===== config.mk =====
export PLATFORM = asap7
export DESIGN_NAME = mem_arbiter
export DESIGN_NICKNAME = d
export VERILOG_FILES = /design/src/rtl/mem_arbiter.sv
export SDC_FILE = /design/constraint.sdc
export NUM_CORES = 1
export LEC_CHECK = 0
export BUFFER_PORTS_ARGS = -buffer_cell BUFx2_ASAP7_75t_R
export CAP_MARGIN = 20
export CORE_UTILIZATION = 23
export CORNER = WC
export CTS_BUF_LIST = BUFx16f_ASAP7_75t_R
export DETAILED_ROUTE_END_ITERATION = 16
export GPL_TIMING_DRIVEN = 0
export SLEW_MARGIN = 20
export SYNTH_ARGS = -nofsm -noshare
export SYNTH_HDL_FRONTEND = slang
export SYNTH_SLANG_ARGS = --single-unit

===== constraint.sdc =====
# times in ps, capacitances in fF
create_clock -name clk -period 1120 [get_ports clk]
set_clock_uncertainty 15 [all_clocks]
set_input_delay 56 -clock clk [delete_from_list [all_inputs] [get_ports clk]]
set_output_delay 56 -clock clk [all_outputs]
set_load 10 [all_outputs]

===== src/rtl/mem_arbiter.sv =====
// Two-requester (IFU/LSU) arbiter for a single shared memory port with one outstanding transaction.
// Define MEM_ARB_RR_EN to use round-robin on simultaneous requests; the default gives LSU fixed priority.
module mem_arbiter (
  input  logic        clk,
  input  logic        rst,
  input  logic        ifu_req_valid,
  input  logic [31:0] ifu_req_addr,
  output logic        ifu_req_ready,
  input  logic        ifu_flush,
  output logic        ifu_rvalid,
  output logic [31:0] ifu_rdata,
  input  logic        lsu_req_valid,
  input  logic [31:0] lsu_req_addr,
  input  logic        lsu_req_we,
  input  logic [31:0] lsu_req_wdata,
  input  logic [3:0]  lsu_req_wstrb,
  output logic        lsu_req_ready,
  output logic        lsu_rvalid,
  output logic [31:0] lsu_rdata,
  output logic        mem_req_valid,
  input  logic        mem_req_ready,
  output logic [31:0] mem_addr,
  output logic        mem_we,
  output logic [31:0] mem_wdata,
  output logic [3:0]  mem_wstrb,
  input  logic        mem_resp_valid,
  input  logic [31:0] mem_rdata,
  output logic        arb_busy
);

  typedef enum logic [1:0] {IDLE, ISSUE, WAIT, RESP} state_e;
  typedef enum logic {OWN_IFU, OWN_LSU} owner_e;

  state_e      state_q;
  owner_e      owner_q;
  logic [31:0] addr_q;
  logic        we_q;
  logic [31:0] wdata_q;
  logic [3:0]  wstrb_q;
  logic        mem_req_valid_q;
  logic        ifu_rvalid_q;
  logic        lsu_rvalid_q;
  logic [31:0] ifu_rdata_q;
  logic [31:0] lsu_rdata_q;
  logic        drop_q;
  logic        drop_d;
  logic        grant_ifu;
  logic        grant_lsu;
`ifdef MEM_ARB_RR_EN
  // Reset value 1 makes IFU the winner of the first tie.
  logic        last_lsu_q;
`endif

  always_comb begin
    grant_ifu = 1'b0;
    grant_lsu = 1'b0;
    if (state_q == IDLE && !rst) begin
`ifdef MEM_ARB_RR_EN
      if (ifu_req_valid && lsu_req_valid) begin
        grant_lsu = ~last_lsu_q;
        grant_ifu = last_lsu_q;
      end else begin
        grant_ifu = ifu_req_valid;
        grant_lsu = lsu_req_valid;
      end
`else
      grant_lsu = lsu_req_valid;
      grant_ifu = ifu_req_valid && !lsu_req_valid;
`endif
    end
  end

  always_comb begin
    drop_d = drop_q;
    if (ifu_flush && (grant_ifu || (state_q != IDLE && owner_q == OWN_IFU))) begin
      drop_d = 1'b1;
    end
  end

  always_ff @(posedge clk or posedge rst) begin
    if (rst) begin
      state_q         <= IDLE;
      owner_q         <= OWN_IFU;
      addr_q          <= '0;
      we_q            <= 1'b0;
      wdata_q         <= '0;
      wstrb_q         <= '0;
      mem_req_valid_q <= 1'b0;
      ifu_rvalid_q    <= 1'b0;
      lsu_rvalid_q    <= 1'b0;
      ifu_rdata_q     <= '0;
      lsu_rdata_q     <= '0;
      drop_q          <= 1'b0;
`ifdef MEM_ARB_RR_EN
      last_lsu_q      <= 1'b1;
`endif
    end else begin
      ifu_rvalid_q <= 1'b0;
      lsu_rvalid_q <= 1'b0;
      case (state_q)
        IDLE: begin
          if (grant_lsu) begin
            owner_q         <= OWN_LSU;
            addr_q          <= lsu_req_addr;
            we_q            <= lsu_req_we;
            wdata_q         <= lsu_req_wdata;
            wstrb_q         <= lsu_req_wstrb;
            drop_q          <= 1'b0;
            mem_req_valid_q <= 1'b1;
            state_q         <= ISSUE;
          end else if (grant_ifu) begin
            owner_q         <= OWN_IFU;
            addr_q          <= ifu_req_addr;
            we_q            <= 1'b0;
            wdata_q         <= '0;
            wstrb_q         <= '0;
            drop_q          <= drop_d;
            mem_req_valid_q <= 1'b1;
            state_q         <= ISSUE;
          end
`ifdef MEM_ARB_RR_EN
          if (grant_lsu || grant_ifu) begin
            last_lsu_q <= grant_lsu;
          end
`endif
        end
        ISSUE: begin
          drop_q <= drop_d;
          if (mem_req_ready) begin
            mem_req_valid_q <= 1'b0;
            state_q         <= WAIT;
          end
        end
        WAIT: begin
          drop_q <= drop_d;
          if (mem_resp_valid) begin
            state_q <= RESP;
            if (owner_q == OWN_LSU) begin
              lsu_rdata_q  <= we_q ? '0 : mem_rdata;
              lsu_rvalid_q <= 1'b1;
            end else begin
              ifu_rdata_q  <= mem_rdata;
              ifu_rvalid_q <= ~drop_d;
            end
          end
        end
        RESP: begin
          drop_q  <= 1'b0;
          state_q <= IDLE;
        end
        default: state_q <= IDLE;
      endcase
    end
  end

  assign ifu_req_ready = grant_ifu;
  assign lsu_req_ready = grant_lsu;
  // A flush landing in RESP still has to cancel the pulse already registered.
  assign ifu_rvalid    = ifu_rvalid_q & ~ifu_flush;
  assign ifu_rdata     = ifu_rdata_q;
  assign lsu_rvalid    = lsu_rvalid_q;
  assign lsu_rdata     = lsu_rdata_q;
  assign mem_req_valid = mem_req_valid_q;
  assign mem_addr      = addr_q;
  assign mem_we        = we_q;
  assign mem_wdata     = wdata_q;
  assign mem_wstrb     = wstrb_q;
  assign arb_busy      = (state_q != IDLE);

endmodule


==> flow_metrics.py, run 1 <==
metrics = {
    "timing": {
        "period_share_pct": 44.28,
        "tns_ps": 0,
        "rsz0062_at_grt": "no",
        "hold_violations": 0,
        "max_slew_margin_pct": 68.53,
        "tightest_slew_ps": 100.7,
        "drv_slew": 0,
        "period_needed_ps": 495.9,
        "setup_violations": 0,
        "max_freq_mhz": 2016,
        "hold_ws_ps": 6.762,
    },
    "final_layout": {
        "nets": 1231,
        "area_delta_synth_final_pct": 45.47,
        "post-route-util_pct": 33.96,
        "drive_above_1_share_pct": 48.55,
        "diodes": 0,
        "instances_no_fill": 1250,
    },
    "clocking": {
        "cts_buffer_depth": 2,
        "cts.sinks": 140,
        "cts_buffers": 17,
        "cts.htree.levels": 4,
        "cts_root_buffer": "BUFx16f",
        "post_cts_resized": 0,
        "clock_latency_ps": 84,
        "cts_tree": "built",
        "clk_pin_slew_worst_paths_ps": 17,
    },
    "critical_path": {
        "arrival_ps": 425,
        "cp_max_fo": 7,
        "required_ps": 1049,
        "cp-start-kind": "flip-flop",
        "endpoint_kind": "output pin",
        "critical_path_class": "flip-flop to output pin",
    },
    "global_routing": {
        "grt_pass1_wl_um": 3881,
        "grt_max_degree": 29,
        "overflow": 0,
        "grt_pass1_vias": 7365,
        "grt_usage_pct": 6.426,
    },
    "floorplan": {
        "ios": 279,
        "num_rows": 73,
        "fp.dieH_um": 21.97,
        "die_w_um": 21.97,
        "dieArea_um2": 482.5,
        "initial_utilization_pct": 23.34,
        "coreArea_um2": 392.7,
    },
    "synthesis": {
        "synth-seq-cells": 140,
        "syn_inst": 615,
        "synthArstFlopShare_pct": 100.0,
        "yosysWarnings": 1,
        "synthDominantCellAreaShare_pct": 57.89,
        "yosysMostFrequentCell": "INVx1",
        "synth_area_per_cell_um2": 0.1491,
        "yosysSeqAreaShare_pct": 57.89,
        "synth_top_area_cell": "DFFASRHQNx1",
        "syn_area_um2": 91.68,
        "netlist_top_cells_area": "DFFASRHQNx1, OA21x2, INVx1",
        "synth_common_cells": "INVx1, DFFASRHQNx1, BUFx2",
        "synth_flop_cell": "DFFASRHQNx1",
        "yosysUniqueCellTypes": 27,
    },
    "routing": {
        "vias_per_cell": 5.949,
        "drc": 0,
        "routedWlPerCell_um": 2.030,
        "via_count": 7436,
        "postRouteWirelength_um": 2538,
        "drt-initial-drc-count": 115,
        "firstDrtPassIters": 4,
        "ant_nets": 0,
    },
    "place": {
        "placed_cells": 1183,
        "place_congestion": 0.5573,
        "portBuffers": 278,
        "dpl.hpwl_um": 1949,
    },
    "pwr": {
        "power.total_uw": 801.0,
        "ir_drop_uv": 1501,
        "p_leak_nw": 1323,
        "powerDensity_mw_per_mm2": 6006,
    },
    "status": {
        "status": "complete, no violations",
    },
    "min_path": {
        "holdCritPathClass": "primary input to flip-flop",
    },
    "job": {
        "maxCapViolations": 0,
    },
}
-- area by class of cell --
class                           instances  area (um^2)
Buffer                                 75        5.599
Clock buffer                           17        5.453
Clock inverter                         15        1.429
Fill cell                            1908        259.4
Inverter                              145        6.430
Multi-Input combinational cell        254        26.58
Sequential cell                       140        53.07
Tap cell                              146        4.257
Tie cell                              140        6.124
Timing Repair Buffer                  318        24.42
-- per-layer routing --
metal / GRT usage, % / vias to the layer above / wire length (um)
M7: 0 / - / 0
M6: 0 / 0 / 0
M5: 2.962 / 0 / 163
M4: 3.833 / 173 / 339
M3: 11.81 / 527 / 1123
M2: 13.25 / 3961 / 912
M1: - / 2775 / -
-- logic make-up after synthesis --
group	after synthesis	synth area share [%]
buf+inv	220	13.07
flops	140	57.89
compound gates	173	21.10
simple gates	81	7.888
other cells	1	0.04771
-- through the flow --
step	area, um^2	setup slack [ps]
after floorplan	97.76	172.5
after global placement	122.3	-114.7
after detailed placement	123.9	668.1
after CTS	133.4	616.8
after global routing	133.4	607.5
final	133.4	624.1
-- flip-flops by register name, summed over array words and instances, names as in the netlist --
signal,count
state_q,2
mem_wdata,32
mem_req_valid,1
mem_addr,32
lsu_rvalid,1
owner_q,1
drop_q,1
ifu_rvalid_q,1
lsu_rdata,32
mem_wstrb,4
ifu_rdata,32
mem_we,1
-- power breakdown --
group          internal [mW]  switching, mW
Clock                 0.0859         0.0559
Combinational          0.137          0.303
Sequential             0.195         0.0230
Total                  0.418          0.382
-- final timing paths --
kind                                    start       endpoint  slack [ps]  cells after the start
worst min register to register  mem_req_valid  mem_req_valid          69                      1
worst max-delay path               state_q[1]  ifu_req_ready         624                      4
max in group asynchronous                 rst   ifu_rdata[7]         897                      6
worst max register to register     state_q[1]  mem_wdata[22]         666                      7
min in group asynchronous                 rst     state_q[0]          10                      3
worst min-delay path            mem_req_ready     state_q[0]           7                      3
-- what timing repair did --
action | 4_1_cts | 5_1_grt
hold buffers | 35 | 0
endpoints found under the hold margin | 40 | 0
setup buffers | 0 | 0
-- cell usage in the layout (no fill, tap or decap), types with 3 or more instances in the layout --
| cell type | Yosys | layout |
|---|---|---|
| BUFx2 | 68 | 381 |
| INVx1 | 143 | 144 |
| DFFASRHQNx1 | 140 | 140 |
| TIEHIx1 | 1 | 140 |
| OA21x2 | 65 | 65 |
| AO32x1 | 37 | 37 |
| AND3x1 | 33 | 33 |
| NAND2x1 | 32 | 32 |
| OA22x2 | 31 | 31 |
| AO21x1 | 29 | 29 |
| BUFx16f | 0 | 22 |
| BUFx3 | 6 | 6 |
| INVx3 | 1 | 5 |
| INVx4 | 0 | 4 |
| AO21x2 | 4 | 4 |
| INVx5 | 0 | 4 |
| NOR2x1 | 3 | 3 |
| OAI21x1 | 3 | 3 |
| AND2x2 | 3 | 3 |
| OR2x2 | 3 | 3 |
-- worst max-delay path, stage by stage (launching register included) --
cell and delay, ps:
DFFASRHQNx1 121, NAND2x2 34, OR4x2 90, INVx1 29
BUFx2 64
Power figures use the tool's default switching activity.
==> inputs of run 2 (changes only) <==
Settings changed: ABC_AREA set to 1.
Clock period 1120 ps to 405 ps, I/O delays scaled along.
==> flow_metrics.py, run 2 <==
metrics = {
    "status": {
        "status": "complete, no violations",
    },
    "synthesis": {
        "yosysWarnings": 1,
        "synth_area_per_cell_um2": 0.1486,
        "yosysUniqueCellTypes": 22,
        "synth_top_area_cell": "DFFASRHQNx1",
        "syn_area_um2": 100.6,
        "synth-seq-cells": 140,
        "synth_common_cells": "INVx1, DFFASRHQNx1, NAND2x1, OAI21x1, NOR2x1",
        "netlist_top_cells_area": "DFFASRHQNx1, OAI21x1, NAND2x1",
        "syn_inst": 677,
        "synth_flop_cell": "DFFASRHQNx1",
        "yosysMostFrequentCell": "INVx1",
        "yosysSeqAreaShare_pct": 52.74,
        "synthArstFlopShare_pct": 100.0,
        "synthDominantCellAreaShare_pct": 52.74,
    },
    "timing": {
        "hold_violations": 0,
        "max_slew_margin_pct": 67.42,
        "rsz0062_at_grt": "yes",
        "drv_slew": 0,
        "setup_violations": 0,
        "hold_ws_ps": 2.165,
        "max_freq_mhz": 2517,
        "fin_ws_ps": 7.728,
        "tightest_slew_ps": 104.3,
        "period_share_pct": 98.09,
        "period_needed_ps": 397.3,
        "tns_ps": 0,
    },
    "critical_path": {
        "cp_max_fo": 4,
        "crit_family": "simple AND/OR/NAND/NOR gates",
        "arrival_ps": 362,
        "cp-start-kind": "flip-flop",
        "critPathBufInv": 2,
        "slowest_delay_ps": 95,
        "critical_path_class": "flip-flop to output pin",
        "slowest_stage": "DFFASRHQNx1",
        "required_ps": 370,
        "cp_cell_sequence": "BUFx3 -> NAND2x2 -> NOR2x2 -> AND2x2 -> BUFx6f",
        "endpoint_kind": "output pin",
    },
    "final_layout": {
        "seq_area_um2": 53.07,
        "drive_above_1_share_pct": 49.79,
        "nets": 1555,
        "layout_common_cells": "BUFx2, INVx1, DFFASRHQNx1, TIEHIx1, OAI21x1",
        "diodes": 0,
        "final_common_cell": "BUFx2",
        "multi_input_area_um2": 38.17,
        "fillCellCount": 2033,
        "area_delta_synth_final_pct": 62.71,
        "postLayoutCellArea_um2": 163.7,
    },
    "pwr": {
        "p_leak_nw": 1694,
        "power.total_mw": 2.370,
        "powerDensity_mw_per_mm2": 14480,
        "ir_drop_uv": 5689,
    },
    "floorplan": {
        "dieArea_um2": 525.2,
        "ios": 279,
        "coreArea_um2": 433.3,
        "fp.dieH_um": 22.92,
        "num_rows": 77,
        "initial_utilization_pct": 23.22,
        "die_w_um": 22.92,
    },
    "clocking": {
        "cts.htree.levels": 4,
        "clk_pin_slew_worst_paths_ps": 17,
        "cts_root_buffer": "BUFx16f",
        "cts_buffers": 17,
        "cts_buffer_depth": 2,
        "cts_tree": "built",
        "clock_latency_ps": 87,
        "cts.sinks": 140,
    },
    "global_routing": {
        "grt_pass1_wl_um": 4638,
        "overflow": 0,
        "grt_usage_pct": 7.025,
        "grt_max_degree": 55,
        "grt_pass1_vias": 8621,
    },
    "routing": {
        "via_count": 8710,
        "routedWlPerCell_um": 1.866,
        "postRouteWirelength_um": 2952,
        "drc": 0,
        "ant_nets": 0,
        "drt-initial-drc-count": 92,
        "firstDrtPassIters": 3,
        "vias_per_cell": 5.506,
    },
    "place": {
        "place_congestion": 0.5479,
        "placed_area_um2": 133.1,
        "portBuffers": 278,
        "pre_cts_ws_ps": -75.04,
        "dpl.hpwl_um": 2099,
    },
    "min_path": {
        "holdCritPathClass": "primary input to flip-flop",
    },
    "job": {
        "maxCapViolations": 0,
    },
}
==> run 2: cell types whose count changed in the layout (fill, tap and decap cells not counted), moves of 32 or more <==
cell | before | now
AO32x1 | 37 | 0
NAND2x1 | 32 | 86
AOI21x1 | 0 | 35
AND3x1 | 33 | 1
BUFx2 | 381 | 573
NOR2x1 | 3 | 67
AO22x2 | 0 | 37
OA21x2 | 65 | 2
OAI21x1 | 3 | 99
==> run 2: worst register-to-register path: cells and delay by family, from the launching register on <==
family | cells | stage delay [ps]
compound gates | 2 | 46
simple gates | 3 | 102
buf+inv | 2 | 99
flops | 1 | 95
==> run 2: logic make-up after synthesis <==
group           Yosys count  share of synthesized area (%)
simple gates            176                          15.47
flops                   140                          52.74
buf+inv                 183                          10.21
compound gates          177                          21.53
other cells               1                        0.04347
==> run 2: power breakdown <==
| group | switching [mW] | internal (mW) |
|---|---|---|
| sequential | 0.0591 | 0.537 |
| clock | 0.148 | 0.234 |
| combinational | 0.980 | 0.410 |
==> run 2: routing by layer <==
metal  track usage [%]  vias to the layer above  part of all wire [%]  routed length (um)
M1                   -                     3412                     -                   -
M2               15.40                     4596                    39                1142
M3               13.34                      585                    46                1348
M4               3.660                      117                    12                 356
M5               2.184                        0                   3.6                 105
M6                   0                        0                     0                   0
M7                   0                        -                     0                   0
==> run 2: through the flow <==
stage | util [%] | instances
global placement | 30.51 | 1248
floorplan | - | 816
global route | 37.78 | 1582
CTS | 37.10 | 1556
finish | 37.78 | 1582
detailed placement | 30.72 | 1250
==> run 2: cell type report <==
class	count	share of cell area, %
Tap cell	154	2.743
Inverter	144	3.918
Clock inverter	15	0.6322
Tie cell	140	3.740
Buffer	39	3.295
Multi-Input combinational cell	353	23.31
Timing Repair Buffer	580	26.62
Sequential cell	140	32.41
Clock buffer	17	3.330
==> run 2: final timing paths <==
kind | from | end | slack (ps) | depth (start not counted)
min in group asynchronous | rst | mem_wstrb[3] | 8 | 4
max in group asynchronous | rst | mem_wstrb[0] | 309 | 4
min reg2reg | ifu_rdata[23] | ifu_rdata[23] | 68 | 1
min | lsu_req_wstrb[2] | mem_wstrb[2] | 2 | 4
max reg2reg | state_q[1] | mem_addr[0] | 11 | 7
max | state_q[1] | ifu_req_ready | 8 | 5
==> run 2: what timing repair did <==
item / in CTS / in global routing
hold buffers: 261 / 16
setup endpoints to repair: 136 / 105
pin swaps: 1 / 2
hold endpoints to repair: 174 / 8
setup buffers: 11 / 9
gates cloned: 2 / 1
==> inputs of run 3 (changes only) <==
Clock period 405 ps to 390 ps, I/O delays scaled along.
==> flow_metrics.py, run 3 (synthesized netlist as in run 2, its figures left out) <==
metrics = {
    "status": {
        "status": "finished, violations left",
        "violations": "negative setup slack",
    },
    "timing": {
        "fin_ws_ps": -0.6118,
        "drv_slew": 0,
        "setup_violations": 3,
        "max_slew_margin_pct": 66.65,
        "rsz0062_at_grt": "yes",
        "max_freq_mhz": 2560,
        "hold_ws_ps": 3.481,
        "hold_violations": 0,
        "tightest_slew_ps": 106.7,
        "period_needed_ps": 390.6,
        "period_share_pct": 100.2,
    },
    "clocking": {
        "cts.htree.levels": 4,
        "cts.sinks": 140,
        "cts_root_buffer": "BUFx16f",
        "cts_tree": "built",
        "cts_buffers": 17,
        "cts_buffer_depth": 2,
        "clk_pin_slew_worst_paths_ps": 18,
        "clock_latency_ps": 84,
    },
    "pwr": {
        "power.total_mw": 2.506,
        "p_leak_nw": 1776,
        "powerDensity_mw_per_mm2": 15060,
        "ir_drop_uv": 5789,
    },
    "routing": {
        "firstDrtPassIters": 3,
        "routedWlPerCell_um": 1.879,
        "ant_nets": 0,
        "m4_length_um": 358,
        "m3WireLength_um": 1398,
        "vias_per_cell": 5.531,
        "drc": 0,
        "via_count": 8772,
        "wl_m2_um": 1111,
        "drt-initial-drc-count": 108,
        "postRouteWirelength_um": 2980,
    },
    "final_layout": {
        "layout_common_cells": "BUFx2, INVx1, DFFASRHQNx1, TIEHIx1, OAI21x1",
        "nets": 1559,
        "final_common_cell": "BUFx2",
        "area_delta_synth_final_pct": 65.37,
        "drive_above_1_share_pct": 50.35,
        "postLayoutCellArea_um2": 166.4,
        "post-route-util_pct": 38.40,
        "diodes": 0,
    },
    "critical_path": {
        "r2r_cells": 7,
        "critPathCapture": "mem_wdata[23]",
        "cp-start-kind": "flip-flop",
        "rr_endpoint": "mem_wdata[23]",
        "arrival_ps": 425,
        "required_ps": 424,
        "cp_max_fo": 10,
        "endpoint_kind": "flip-flop",
        "crit_start": "state_q[1]",
        "regToRegStartpoint": "state_q[1]",
        "critical_path_class": "flip-flop to flip-flop",
        "reg2reg_slack_ps": -0.6,
    },
    "floorplan": {
        "ios": 279,
        "fp.dieH_um": 22.92,
        "num_rows": 77,
        "dieArea_um2": 525.2,
        "initial_utilization_pct": 23.22,
        "coreArea_um2": 433.3,
        "die_w_um": 22.92,
    },
    "global_routing": {
        "grt_pass1_wl_um": 4597,
        "grt_pass1_vias": 8740,
        "grt_max_degree": 58,
        "grt_usage_pct": 7.003,
        "overflow": 0,
    },
    "place": {
        "dpl.hpwl_um": 2091,
        "placed_area_um2": 133.4,
        "portBuffers": 278,
        "place_congestion": 0.5392,
    },
    "job": {
        "maxCapViolations": 0,
    },
    "min_path": {
        "holdCritPathClass": "primary input to flip-flop",
    },
}
==> run 3: cell types whose count changed in the layout (fill, tap and decap cells not counted), sizes merged <==
cell / before / now
BUF: 636 / 640
==> run 3: how the worst min path moves through the flow <==
stage,startpoint,endpoint,slack [ps],cells after the start
floorplan,mem_rdata[0],ifu_rdata[0],12,2
global placement,lsu_req_wstrb[2],mem_wstrb[2],41,2
detailed placement,lsu_req_wdata[24],mem_wdata[24],41,2
CTS,lsu_req_addr[4],mem_addr[4],-52,3
global route,lsu_req_wdata[2],mem_wdata[2],0.2,4
finish,ifu_req_addr[27],mem_addr[27],3,5
==> run 3: what timing repair did <==
item                       4_1_cts  5_1_grt
hold buffers                   261       16
hold endpoints to repair       176        8
setup endpoints to repair      139      135
pin swaps                        5        5
gates cloned                     3        1
setup buffers                   17        6
==> run 3: area by class of cell <==
type / count / area (um^2)
well taps: 154 / 4.491
tie cells: 140 / 6.124
plain buffers: 39 / 6.488
flip-flops and latches: 140 / 53.07
fillers: 2011 / 266.9
clock inverters: 15 / 1.254
inverters: 144 / 6.415
clock buffers: 17 / 5.453
repair buffers: 584 / 44.54
multi-input cells: 353 / 38.58
==> run 3: report_power, final <==
part	total [mW]	switching, mW	internal [mW]
combinational	1.47	1.03	0.447
clock	0.412	0.164	0.247
sequential	0.621	0.0633	0.557
==> run 3: worst max-delay path, cell delays in order (launching register included) <==
cell and delay [ps]:
DFFASRHQNx1 96, BUFx3 45, NAND2x2 28, NOR2x2 31
OAI21x1 24, BUFx6f 43, BUFx6f 36, AO22x2 33
==> run 3: per-layer routing <==
metal	up-vias	global-route usage [%]	share of wire, %
M7	-	0	0
M2	4680	14.66	37
M4	136	4.019	12
M5	0	2.237	3.7
M6	0	0	0
M1	3420	-	-
M3	536	13.55	47
==> run 3: through the flow <==
step	TNS [ps]	instances	setup slack, ps
2_1_floorplan	-3733	816	-56.06
3_3_place_gp	-12930	1248	-174.0
3_5_place_dp	-6954	1250	-86.20
4_1_cts	-55.80	1563	-4.154
5_1_grt	-632.4	1586	-13.98
6_report	-1.195	1586	-0.6118
